## config.mk

```make
export PLATFORM = ihp-sg13g2
export DESIGN_NAME = mem_port_arbiter
export DESIGN_NICKNAME = d
export VERILOG_FILES = /design/src/rtl/mem_port_arbiter_pkg.sv /design/src/rtl/mem_port_arbiter.sv
export SDC_FILE = /design/constraint.sdc
export NUM_CORES = 1
export LEC_CHECK = 0
export BUFFER_PORTS_ARGS = -buffer_cell sg13g2_buf_4
export CORE_UTILIZATION = 35
export DETAILED_ROUTE_END_ITERATION = 16
export PLACE_DENSITY_LB_ADDON = 0.12
export SETUP_SLACK_MARGIN = 0.4
export SKIP_LAST_GASP = 1
export SLEW_MARGIN = 20
export SYNTH_ARGS = -nofsm -noshare
export SYNTH_HDL_FRONTEND = slang
export SYNTH_SLANG_ARGS = --single-unit
export TNS_END_PERCENT = 50
```

## constraint.sdc

```tcl
create_clock -name clk -period 1.7 [get_ports clk]
set_input_delay 0.425 -clock clk [delete_from_list [all_inputs] [get_ports clk]]
set_output_delay 0.425 -clock clk [all_outputs]
set_load 0.01 [all_outputs]
```

## src/rtl/mem_port_arbiter_pkg.sv

```systemverilog
// mem_port_arbiter_pkg: encodings shared by the memory port arbiter and its users.
// Holds the arbiter state encoding, the memory access size codes and the
// grant decision taken whenever the shared port is free.
package mem_port_arbiter_pkg;

    // Width of instruction words, store data and load data.
    localparam int unsigned DATA_W = 32;

    // Arbiter state: which requester (if any) owns the shared memory port.
    typedef enum logic [1:0] {
        ARB_IDLE    = 2'b00,
        ARB_IF_BUSY = 2'b01,
        ARB_DM_BUSY = 2'b10
    } arb_state_e;

    // Access size codes as seen on dm_size and mem_size.
    typedef enum logic [1:0] {
        SIZE_BYTE = 2'b00,
        SIZE_HALF = 2'b01,
        SIZE_WORD = 2'b10
    } mem_size_e;

    // Owner chosen while the port is free. Data wins a tie unless the fetch side
    // has been passed over too often and is being forced through.
    function automatic arb_state_e arb_pick(input logic if_req,
                                            input logic dm_req,
                                            input logic if_forced);
        arb_state_e pick;
        if (if_req && (!dm_req || if_forced)) begin
            pick = ARB_IF_BUSY;
        end else if (dm_req) begin
            pick = ARB_DM_BUSY;
        end else begin
            pick = ARB_IDLE;
        end
        return pick;
    endfunction

endpackage

```

## src/rtl/mem_port_arbiter.sv

```systemverilog
// mem_port_arbiter: shares one single-port memory between an instruction-fetch
// requester and a data requester, with exactly one access in flight.
//
// Timing: the grant is decided in an IDLE cycle, the access runs in IF_BUSY or
// DM_BUSY until mem_ready, and the owner's valid pulse appears in the following
// IDLE cycle. That valid cycle is also where the next grant is decided, so
// back-to-back accesses are separated by exactly one IDLE cycle; a requester
// that wants no further access must have its request low in its valid cycle.
//
// Optional feature (macro MEM_ARB_STARVE_GUARD_EN): counts data grants issued
// while a fetch is waiting and forces a fetch grant once STARVE_MAX is reached.
// Without the macro the arbiter is pure data priority and has no counter.
module mem_port_arbiter
    import mem_port_arbiter_pkg::*;
#(
    parameter int unsigned ADDR_W     = 32,
    parameter int unsigned STARVE_MAX = 4
) (
    input  logic              clk,
    input  logic              reset,

    // Instruction fetch side
    input  logic              if_req,
    input  logic [ADDR_W-1:0] if_addr,
    output logic              if_valid,
    output logic [DATA_W-1:0] if_rdata,
    output logic              if_stall,

    // Data side
    input  logic              dm_req,
    input  logic              dm_we,
    input  logic [ADDR_W-1:0] dm_addr,
    input  logic [DATA_W-1:0] dm_wdata,
    input  logic [1:0]        dm_size,
    output logic              dm_valid,
    output logic [DATA_W-1:0] dm_rdata,
    output logic              dm_stall,

    // Shared memory port
    output logic              mem_en,
    output logic              mem_we,
    output logic [ADDR_W-1:0] mem_addr,
    output logic [DATA_W-1:0] mem_wdata,
    output logic [1:0]        mem_size,
    input  logic [DATA_W-1:0] mem_rdata,
    input  logic              mem_ready
);

    if (STARVE_MAX < 1) begin : g_bad_starve_max
        $error("mem_port_arbiter: STARVE_MAX must be at least 1");
    end

    arb_state_e        state_q, state_d;

    logic [ADDR_W-1:0] addr_q, addr_d;
    logic [DATA_W-1:0] wdata_q, wdata_d;
    logic [1:0]        size_q, size_d;
    logic              we_q, we_d;

    logic              if_valid_q, if_valid_d;
    logic              dm_valid_q, dm_valid_d;
    logic [DATA_W-1:0] if_rdata_q, if_rdata_d;
    logic [DATA_W-1:0] dm_rdata_q, dm_rdata_d;

    logic              grant_if;
    logic              grant_dm;
    logic              if_done;
    logic              dm_done;
    logic              starve_force;

`ifdef MEM_ARB_STARVE_GUARD_EN
    localparam int unsigned CNT_W = $clog2(STARVE_MAX + 1);

    logic [CNT_W-1:0] starve_cnt_q, starve_cnt_d;

    // Count data grants that overtake a waiting fetch; a fetch grant clears it.
    always_comb begin
        starve_cnt_d = starve_cnt_q;
        if (grant_if) begin
            starve_cnt_d = '0;
        end else if (grant_dm && if_req && (starve_cnt_q != CNT_W'(STARVE_MAX))) begin
            starve_cnt_d = starve_cnt_q + 1'b1;
        end
    end

    // Starvation counter register.
    always_ff @(posedge clk) begin
        if (!reset) begin
            starve_cnt_q <= '0;
        end else begin
            starve_cnt_q <= starve_cnt_d;
        end
    end

    assign starve_force = (starve_cnt_q == CNT_W'(STARVE_MAX));
`else
    assign starve_force = 1'b0;
`endif

    // FSM state register; a low reset also drops any access in flight.
    always_ff @(posedge clk) begin
        if (!reset) begin
            state_q <= ARB_IDLE;
        end else begin
            state_q <= state_d;
        end
    end

    // FSM next state: grant from IDLE, return to IDLE when memory completes.
    // mem_ready is only looked at while an access is in flight.
    always_comb begin
        state_d = state_q;
        case (state_q)
            ARB_IDLE:    state_d = arb_pick(if_req, dm_req, starve_force);
            ARB_IF_BUSY: if (mem_ready) state_d = ARB_IDLE;
            ARB_DM_BUSY: if (mem_ready) state_d = ARB_IDLE;
            default:     state_d = ARB_IDLE;
        endcase
    end

    assign grant_if = (state_q == ARB_IDLE) && (state_d == ARB_IF_BUSY);
    assign grant_dm = (state_q == ARB_IDLE) && (state_d == ARB_DM_BUSY);
    assign if_done  = (state_q == ARB_IF_BUSY) && mem_ready;
    assign dm_done  = (state_q == ARB_DM_BUSY) && mem_ready;

    // FSM outputs: strobe for every busy cycle, writes only for a data store,
    // fetches always read a full word.
    always_comb begin
        mem_en   = 1'b0;
        mem_we   = 1'b0;
        mem_size = size_q;
        case (state_q)
            ARB_IF_BUSY: begin
                mem_en   = 1'b1;
                mem_size = SIZE_WORD;
            end
            ARB_DM_BUSY: begin
                mem_en = 1'b1;
                mem_we = we_q;
            end
            default: ;
        endcase
    end

    // Capture the winner's request so the memory sees stable values even if
    // the requester changes its inputs after the grant.
    always_comb begin
        addr_d  = addr_q;
        wdata_d = wdata_q;
        size_d  = size_q;
        we_d    = we_q;
        if (grant_dm) begin
            addr_d  = dm_addr;
            wdata_d = dm_wdata;
            size_d  = dm_size;
            we_d    = dm_we;
        end else if (grant_if) begin
            addr_d  = if_addr;
            wdata_d = '0;
            size_d  = SIZE_WORD;
            we_d    = 1'b0;
        end
    end

    // Completion: one-cycle valid for the owner and registered read data,
    // which then holds until the owner's next completion.
    always_comb begin
        if_valid_d = if_done;
        dm_valid_d = dm_done;
        if_rdata_d = if_done ? mem_rdata : if_rdata_q;
        dm_rdata_d = dm_done ? mem_rdata : dm_rdata_q;
    end

    // Captured request and response registers.
    always_ff @(posedge clk) begin
        if (!reset) begin
            addr_q     <= '0;
            wdata_q    <= '0;
            size_q     <= '0;
            we_q       <= 1'b0;
            if_valid_q <= 1'b0;
            dm_valid_q <= 1'b0;
            if_rdata_q <= '0;
            dm_rdata_q <= '0;
        end else begin
            addr_q     <= addr_d;
            wdata_q    <= wdata_d;
            size_q     <= size_d;
            we_q       <= we_d;
            if_valid_q <= if_valid_d;
            dm_valid_q <= dm_valid_d;
            if_rdata_q <= if_rdata_d;
            dm_rdata_q <= dm_rdata_d;
        end
    end

    assign mem_addr  = addr_q;
    assign mem_wdata = wdata_q;

    assign if_valid  = if_valid_q;
    assign dm_valid  = dm_valid_q;
    assign if_rdata  = if_rdata_q;
    assign dm_rdata  = dm_rdata_q;

    assign if_stall  = if_req & ~if_valid_q;
    assign dm_stall  = dm_req & ~dm_valid_q;

endmodule

```

==> results of run 1 <==
## power by group
part / total [W] / internal (W) / switching, W
clock network: 0.00396 / 0.00280 / 0.00116
registers: 0.00459 / 0.00453 / 0.0000651
logic: 0.00101 / 0.000545 / 0.000468
## layout by cell type, fill, tap and decap left out
master / Yosys / layout
buf_4: 10 / 273
tiehi: 1 / 135
dfrbpq_1: 135 / 133
a21oi_1: 99 / 99
buf_1: 16 / 86
nand3_1: 66 / 66
mux2_1: 63 / 63
nor3_1: 46 / 46
buf_8: 10 / 44
o21ai_1: 36 / 36
and2_1: 34 / 34
nand2_1: 34 / 34
nor3_2: 20 / 20
buf_16: 6 / 16
buf_2: 25 / 14
inv_1: 2 / 9
nor2_1: 3 / 3
nand3b_1: 3 / 3
nand2b_1: 3 / 2
nor2b_1: 3 / 2
or2_1: 2 / 2
nor2_2: 2 / 2
dfrbpq_2: 0 / 2
nor2b_2: 0 / 1
nand2b_2: 0 / 1
a21o_1: 1 / 1
inv_2: 1 / 1
a22oi_1: 1 / 1
## per-layer routing
metal   vias up  routed length [µm]
Metal1     3167                   -
Metal5        -                   0
Metal4        0                 302
Metal3       44               14080
Metal2     2548               16140
## flip-flops by register name, indices dropped and copies added (netlist names)
register,flops
if_valid,1
state_q,2
dm_valid,1
mem_addr,32
size_q,2
we_q,1
dm_rdata,32
mem_wdata,32
if_rdata,32
## final timing paths
check / from / to / slack (ps) / cells after the start
worst min register to register: size_q[1]$_SDFFE_PN0P_ / size_q[1]$_SDFFE_PN0P_ / 290 / 2
worst max register to register: state_q[1]$_SDFF_PN0_ / if_rdata[17]$_SDFFE_PN0P_ / 400 / 8
worst max-delay path: state_q[1]$_SDFF_PN0_ / mem_size[0] / 370 / 4
worst min-delay path: dm_wdata[3] / mem_wdata[3]$_SDFFE_PN0P_ / 240 / 3
## synthesized netlist by cell type
library cell  count  area share, %
nand3_1          66            5.0
a21o_1            1           0.11
buf_2            25            1.9
nand3b_1          3           0.32
buf_8            10            2.0
buf_1            16           0.96
inv_2             1          0.060
tiehi             1          0.060
nor2_2            2           0.18
nor3_2           20            2.7
nand2_1          34            2.0
inv_1             2          0.090
buf_4            10            1.2
a22oi_1           1          0.090
buf_16            6            2.3
and2_1           34            2.6
a21oi_1          99            7.4
nor2b_1           3           0.23
nor3_1           46            3.5
dfrbpq_1        135             55
mux2_1           63            9.5
nand2b_1          3           0.23
or2_1             2           0.15
o21ai_1          36            2.7
nor2_1            3           0.18
## per-stage QoR
stage	power, W	util [%]	setup WS (ps)
after floorplan	0.005118	-	514.7
after global placement	0.005618	50.24	346.5
after global routing	0.009889	55.28	291.7
after CTS	0.009627	55.14	322.5
after detailed placement	0.005622	50.26	328.9
final	0.009562	55.28	372.1
## layout make-up
| class | instances | area, µm² | share of cell area (%) |
|---|---|---|---|
| Clock buffer | 49 | 1504 | 8.094 |
| Clock inverter | 7 | 38.10 | 0.2050 |
| Inverter | 3 | 18.14 | 0.09764 |
| Multi-Input combinational cell | 416 | 4453 | 23.96 |
| Sequential cell | 135 | 6617 | 35.61 |
| Tie cell | 135 | 979.8 | 5.272 |
| Timing Repair Buffer | 384 | 4973 | 26.76 |
## timing repair
action	4_1_cts	5_1_grt
gates resized for setup	12	8
setup buffers	5	1
pin swaps	2	1
setup endpoints to repair	14	85
## cell families after synthesis
logic type             count (synthesis)  synth area share (%)
and+or+nand+nor                      216                 16.99
muxes                                 63                 9.464
buffers and inverters                 70                 8.397
other                                  1               0.06009
AOI/OAI and AO/OA                    137                 10.33
DFF                                  135                 54.75
## tightest hold or removal path, cell delays in order
cell and delay [ps]:
buf_4 60, nand3_1 30, a21oi_1 50
==> metrics.yaml, run 1 <==
peakVddDrop_mv: 12.55
failed_checks: "fanout limit"
tap_cells: 0
cap_violations: 0
cp-end-kind: "output port"
ant_nets: 0
htreeDepth: 5
tritoncts: "done"
dp_hpwl_um: 25080
run_status: "finished with violations"
cts_sinks: 135
setup_viol: 0
startpoint_type: "flip-flop"
fin_crit_sh_pct: 78.11
io-pin-count: 272
die_y_um: 220.8
root_buffer: "buf_8"
design.core.area_um2: 33620
syn_inst: 622
maxSlewViolCount: 0
crit_family: "simple AND/OR/NAND/NOR gates"
crit_fanout: 3
drc: 0
start_util_pct: 35.93
area_growth_pct: 53.85
slowest_delay_ps: 190
finClkSkew_ps: 3.878
finalNonFillerCells: 1129
crit_buf_inv: 2
first_pass_iters: 4
grt_start_max_net_pins: 17
worst_slew_margin_rel_pct: 91.39
yosys_warnings: 1
grt_antenna_before_repair: 0
use_metal2_pct: 20.05
path_class: "reg2out"
cts.clk_slew.worst_paths_ps: 30
wl_per_cell_um: 27.04
grt-busiest-layer: "Metal2"
wl_um: 30530
die_area_um2: 48740
dp_cells: 1067
fin_area_um2: 18580
synth_area_per_cell_um2: 19.42
vias_per_cell: 5.101
numCtsBuffers: 49
grt_usage_pct: 8.363
final_layout_size_suffix_gt1_share_pct: 33.13
insertedDiodeCount: 0
nFillCells: 1854
critPathArrivalTime_ps: 900
p_leak_nw: 1091
grt_first_pass_wirelength_um: 45860
worst_slew_pin_slew_ps: 216.0
cts.path.max_buffers: 3
gp_congestion: 0.5484
globalRoutemetal3Util_pct: 13.90
fp.dieW_um: 220.8
clk_latency_ps: 360
fin_nets: 1260
synth_cell_types: 25
grt_overflow: 0
rsz0062_at_grt: "yes"
ys_seq_area_share_pct: 54.75
grt_pass1_vias: 6380
via_count: 5759
hp-class: "in2reg"
ys_ff_latch: 135
grt.metal4_usage_pct: 0.09924
cts_hold_buf: 0
syn-cell-area_um2: 12080
rows: 48
drt_iter0_markers: 204
finalHoldViolations: 0
fmax_mhz: 753.1
placed_cell_area_um2: 16900
drv_fanout: 1
final.setup.tns_ps: 0
worstPathCellList: "buf_8 -> nand2b_2 -> and2_1 -> buf_4"
holdWs_ps: 237.2
period_needed_ps: 1328
slowest_stage: "dfrbpq_2"
cp.required_ps: 1270
cellPowerDensity_nw_per_um2: 514.6
port_buffers: 271
No activity file was read; power rests on OpenSTA's default activity.
==> run 2, diff against run 1 <==
--- a/config.mk
+++ b/config.mk
@@ -5,6 +5,7 @@
 export SDC_FILE = /design/constraint.sdc
 export NUM_CORES = 1
 export LEC_CHECK = 0
+export ABC_AREA = 1
 export BUFFER_PORTS_ARGS = -buffer_cell sg13g2_buf_4
 export CORE_UTILIZATION = 35
 export DETAILED_ROUTE_END_ITERATION = 16
==> constraint.sdc (replaced) <==
create_clock -name clk -period 1.3 [get_ports clk]
set_input_delay 0.325 -clock clk [delete_from_list [all_inputs] [get_ports clk]]
set_output_delay 0.325 -clock clk [all_outputs]
set_load 0.01 [all_outputs]
==> run 2 against run 1 <==
Compared with the run above:
- the flow still finishes with violations (fanout limit)
- wire length rose by 0.52%
- sequential share of layout area down 2.8 points
- combinational power grew 77%
- die area is 6.4% lower
- count of clock-buffer cells in the layout unchanged
- global-route usage grew 0.46 points
- register-to-register slack got worse by 210 ps
- synthesized area decreased by 7.5%
- largest cell class is now non-clock buffers
- largest power group unchanged
- highest routed layer is now Metal5
==> metrics.yaml, run 2 <==
run_status: "finished with violations"
failed_checks: "fanout limit"
cap_violations: 0
via_count: 5859
final.setup.tns_ps: 0
clk_latency_ps: 360
crit_buf_inv: 2
r2r_setup_slack_ps: 190
dp_hpwl_um: 23910
r2r_cells: 11
grt_antenna_before_repair: 0
worstPathCellList: "inv_4 -> nor2_2 -> and2_1 -> buf_8"
ant_nets: 0
tap_cells: 0
cellPowerDensity_nw_per_um2: 640.7
grt_overflow: 0
finClkSkew_ps: 6.077
mostFrequentLayoutCells: "buf_4, tiehi, buf_8, nand2_1, dfrbpq_1"
placed_cell_area_um2: 16180
slowest_stage: "dfrbpq_2"
area_growth_pct: 82.13
p_leak_nw: 891.3
wl_metal2_um: 15700
peakVddDrop_mv: 10.68
numCtsBuffers: 49
fin_area_um2: 20340
synth_top_area_share_pct: 59.23
cts_sinks: 135
ys_seq_area_share_pct: 59.23
finalHoldViolations: 0
fp.dieW_um: 213.6
synthFlopType: "dfrbpq_1"
io-pin-count: 272
reg2reg_to: "if_rdata[27]$_SDFFE_PN0P_"
synth_largest_area_cell: "dfrbpq_1"
htreeDepth: 5
startpoint_type: "flip-flop"
cts_hold_buf: 0
synth_most_common_cell: "dfrbpq_1"
fin_crit_sh_pct: 92.90
dp_cells: 1084
crit_end: "mem_we"
first_pass_iters: 4
grt_pass1_vias: 6532
insertedDiodeCount: 0
worst_slew_pin_slew_ps: 195.0
cts.clk_slew.worst_paths_ps: 30
tritoncts: "done"
wl_metal3_um: 14640
syn-cell-area_um2: 11170
die_y_um: 213.6
start_util_pct: 36.07
cp_num_cells: 4
period_needed_ps: 1208
hp-class: "in2reg"
cp-end-kind: "output port"
cp.required_ps: 980
nFillCells: 1522
drc: 0
fmax_mhz: 828.1
dr.max_layer_used: "Metal5"
final_common_cell: "buf_4"
wl_per_cell_um: 25.32
synth_area_leaders: "dfrbpq_1, nand2_1, a21oi_1"
gp_congestion: 0.5799
r2r-start: "state_q[0]$_SDFF_PN0_"
setup_viol: 0
slowest_delay_ps: 200
critPathArrivalTime_ps: 880
drt_iter0_markers: 212
path_class: "reg2out"
hp-start: "mem_rdata[20]"
vias_per_cell: 4.834
grt_start_max_net_pins: 17
rows: 46
worst_slew_margin_rel_pct: 92.22
crit_family: "simple AND/OR/NAND/NOR gates"
final_layout_size_suffix_gt1_share_pct: 42.08
grt_usage_pct: 8.824
syn_inst: 642
dr_wl_metal4_um: 345
ys_ff_latch: 135
synth_area_per_cell_um2: 17.40
grt_first_pass_wirelength_um: 45330
rsz0062_at_grt: "yes"
yosys_warnings: 1
synth_cell_types: 24
fin_nets: 1343
die_area_um2: 45640
port_buffers: 271
design.core.area_um2: 30960
maxSlewViolCount: 0
power.total_w: 0.01303
synth_common_cells: "dfrbpq_1, nand2_1, a21oi_1"
crit_fanout: 3
critical_path.startpoint: "state_q[1]$_SDFF_PN0_"
root_buffer: "buf_8"
drv_fanout: 1
cts.path.max_buffers: 3
wl_um: 30690
finalNonFillerCells: 1212
holdWs_ps: 145.3
==> run 2: cell types whose count changed after synthesis, sizes merged, moves of 3 or more <==
cell / delta
inv: +38
nand2: +97
nand3b: -3
nor2: +36
nand3: -34
a22oi: +33
o21ai: +30
mux2: -63
and2: -32
buf: -12
nor3: -64
==> run 2: worst min-delay path, cell delays in order <==
cell	delay, ps
buf_4	60
inv_1	40
a21oi_1	50
==> run 2: power by group <==
part	switching (W)	internal, W	total, W
clock	0.00152	0.00366	0.00518
combinational	0.000714	0.00108	0.00179
sequential	0.0000992	0.00596	0.00606
total	0.00233	0.0107	0.0130
==> run 2: cell families after synthesis <==
| family | share of synthesized area [%] |
|---|---|
| AND/OR/NAND/NOR | 14.62 |
| buffers and inverters | 9.457 |
| other | 0.06500 |
| flip-flops | 59.23 |
| AO/OA/AOI/OAI | 16.63 |
==> run 2: stage by stage <==
stage	setup WS, ps	utilization, %
2_1_floorplan	325.7	-
3_3_place_gp	81.69	52.26
3_5_place_dp	76.28	52.26
4_1_cts	50.11	62.94
5_1_grt	13.89	65.69
6_report	92.36	65.69
==> run 2: final cells by class <==
cell class                 count  area (µm²)  area share, %
clock buffer                  49        1504          7.395
clock inverter                 7       38.10         0.1873
inverter                      41       292.1          1.436
multi-input combinational    410        3687          18.13
sequential                   135        6679          32.84
tie                          135       979.8          4.817
timing repair buffer         435        7160          35.20
==> run 2: routing by layer <==
metal   vias to the layer above  track usage (%)
Metal4                        2          0.06784
Metal1                     3258                -
Metal3                       46            15.43
Metal2                     2553            20.22
Metal5                        -                0
==> run 2: how the worst min path moves through the flow <==
stage	to	slack, ps	cells past startpoint
final	if_rdata[20]$_SDFFE_PN0P_	150	3
after global routing	dm_rdata[15]$_SDFFE_PN0P_	120	3
after CTS	if_rdata[16]$_SDFFE_PN0P_	120	3
after detailed placement	size_q[1]$_SDFFE_PN0P_	290	2
after global placement	size_q[1]$_SDFFE_PN0P_	280	2
after floorplan	size_q[1]$_SDFFE_PN0P_	270	2
==> run 2: what timing repair did <==
action	in CTS	in global routing
endpoints found under the setup margin	264	269
setup buffers	51	21
cloned	0	0
pin swaps	38	21
resized for setup	196	79
==> run 3, diff against run 2 <==
--- a/config.mk
+++ b/config.mk
@@ -7,6 +7,7 @@
 export LEC_CHECK = 0
 export ABC_AREA = 1
 export BUFFER_PORTS_ARGS = -buffer_cell sg13g2_buf_4
+export CORE_ASPECT_RATIO = 0.75
 export CORE_UTILIZATION = 35
 export DETAILED_ROUTE_END_ITERATION = 16
 export PLACE_DENSITY_LB_ADDON = 0.12
==> run 3 against run 2 <==
Compared with the run above:
- the flow still finishes with violations (fanout limit)
- clock skew is 1.3 ps lower
- combinational power about the same
- worst setup slack better by 16 ps
- global-route usage fell by 0.32 points
- critical path type unchanged
- critical endpoint is now mem_size[0]
- largest cell class unchanged
- highest routed layer is now Metal4
==> metrics.yaml, run 3 (synthesis gave the netlist of run 2 again) <==
drv_fanout: 1
final_layout_size_suffix_gt1_share_pct: 42.43
p_sw_share_pct: 17.91
cts.clk_slew.worst_paths_ps: 30
crit_fanout: 4
grt_first_pass_wirelength_um: 44010
maxSlewViolCount: 0
startpoint_type: "flip-flop"
htreeDepth: 5
grt_antenna_before_repair: 0
dp_cells: 1086
finClkSkew_ps: 4.741
numCtsBuffers: 49
period_needed_ps: 1192
fin_crit_sh_pct: 91.66
worst_slew_pin_slew_ps: 190.5
drc: 0
wl_per_cell_um: 25.01
seqPwrFrac_pct: 46.6
via_count: 5879
power.switching_w: 0.002340
root_buffer: "buf_8"
rsz0062_at_grt: "yes"
design.core.area_um2: 31140
cellPowerDensity_nw_per_um2: 640.9
clk_latency_ps: 370
io-pin-count: 272
area_growth_pct: 82.58
cts_sinks: 135
insertedDiodeCount: 0
tap_cells: 0
first_pass_iters: 4
cts.path.max_buffers: 3
grt_usage_pct: 8.500
tritoncts: "done"
mostFrequentLayoutCells: "buf_4, tiehi, buf_8, nand2_1, buf_1"
final_common_cell: "buf_4"
pwr-share-clk_pct: 39.7
gp_congestion: 0.5596
worst_slack_ps: 108.4
p_comb_share_pct: 13.8
cap_violations: 0
rows: 40
grt_overflow: 0
grt_pass1_vias: 6272
grt_start_max_net_pins: 17
port_buffers: 271
dp_hpwl_um: 23470
cp-end-kind: "output port"
wl_um: 30420
path_class: "reg2out"
fin_nets: 1347
vias_per_cell: 4.835
cts_hold_buf: 0
hp-class: "in2reg"
finalNonFillerCells: 1216
setup_viol: 0
cp.required_ps: 980
drt_iter0_markers: 248
pre_cts_slack_ps: 69.04
peakVddDrop_mv: 41.66
critPathArrivalTime_ps: 870
p_leak_nw: 897.8
start_util_pct: 35.87
die_y_um: 189.7
worst_slew_margin_rel_pct: 92.40
finalHoldViolations: 0
p_int_w: 0.01073
fmax_mhz: 839.2
die_area_um2: 45770
fp.dieW_um: 241.3
final.setup.tns_ps: 0
failed_checks: "fanout limit"
run_status: "finished with violations"
ant_nets: 0
-- run 3: cell count changes in the layout (fill, tap and decap cells not counted), moves of 4 or more --
cell,previous run,this run
a21oi_2,16,20
buf_4,238,216
buf_1,67,89
a21oi_1,82,78
buf_8,116,129
dfrbpq_2,36,57
buf_2,24,16
dfrbpq_1,99,78
-- run 3: metal layers --
| layer | GRT usage, % | vias up | routed length (µm) |
|---|---|---|---|
| Metal1 | - | 3271 | - |
| Metal2 | 20.36 | 2555 | 16540 |
| Metal3 | 14.23 | 53 | 13590 |
| Metal4 | 0 | 0 | 282 |
| Metal5 | 0 | - | 0 |
-- run 3: what timing repair did --
action / 4_1_cts / 5_1_grt
pin swaps: 43 / 26
endpoints found under the setup margin: 266 / 270
resized for setup: 170 / 141
setup buffers: 37 / 37
-- run 3: worst max-delay path: stages, from the launching register on --
cell	delay (ps)
dfrbpq_2	200
inv_2	30
nor2_2	70
buf_2	100
nor2b_2	30
buf_4	80
-- run 3: path summary, 6_finish.rpt --
check / startpoint / endpoint / slack (ps) / cells after the start
setup / recovery: state_q[0]$_SDFF_PN0_ / mem_size[0] / 110 / 5
hold reg to reg: mem_addr[16]$_SDFFE_PN0P_ / mem_addr[16]$_SDFFE_PN0P_ / 300 / 2
hold / removal: mem_rdata[16] / if_rdata[16]$_SDFFE_PN0P_ / 140 / 3
setup reg to reg: state_q[1]$_SDFF_PN0_ / dm_rdata[7]$_SDFFE_PN0P_ / 210 / 9
-- run 3: power by group through the flow --
stage,Sequential (W),Clock [W],Combinational (W)
final,0.00608,0.00519,0.00180
after global routing,0.00610,0.00547,0.00193
after CTS,0.00606,0.00525,0.00159
after detailed placement,0.00608,0,0.00124
after global placement,0.00608,0,0.00124
after floorplan,0.00610,0,0.000577
-- run 3: cell type report --
| class | instances | area, µm² |
|---|---|---|
| sequential | 135 | 6717 |
| clock inverter | 7 | 38.10 |
| fill | 1522 | 10740 |
| clock buffer | 49 | 1504 |
| tie | 135 | 979.8 |
| timing repair buffer | 439 | 7189 |
| multi-input combinational | 410 | 3703 |
| inverter | 41 | 259.5 |
-- run 3: per-stage QoR --
| step | hold slack, ps | util, % | total power [W] | instance area, µm² |
|---|---|---|---|---|
| 2_1_floorplan | 269.1 | - | 0.006679 | 12240 |
| 3_3_place_gp | 283.2 | 51.88 | 0.007317 | 16150 |
| 3_5_place_dp | 296.5 | 51.88 | 0.007327 | 16150 |
| 4_1_cts | 104.9 | 61.46 | 0.01289 | 19140 |
| 5_1_grt | 107.7 | 65.49 | 0.01350 | 20390 |
| 6_report | 140.4 | 65.49 | 0.01307 | 20390 |
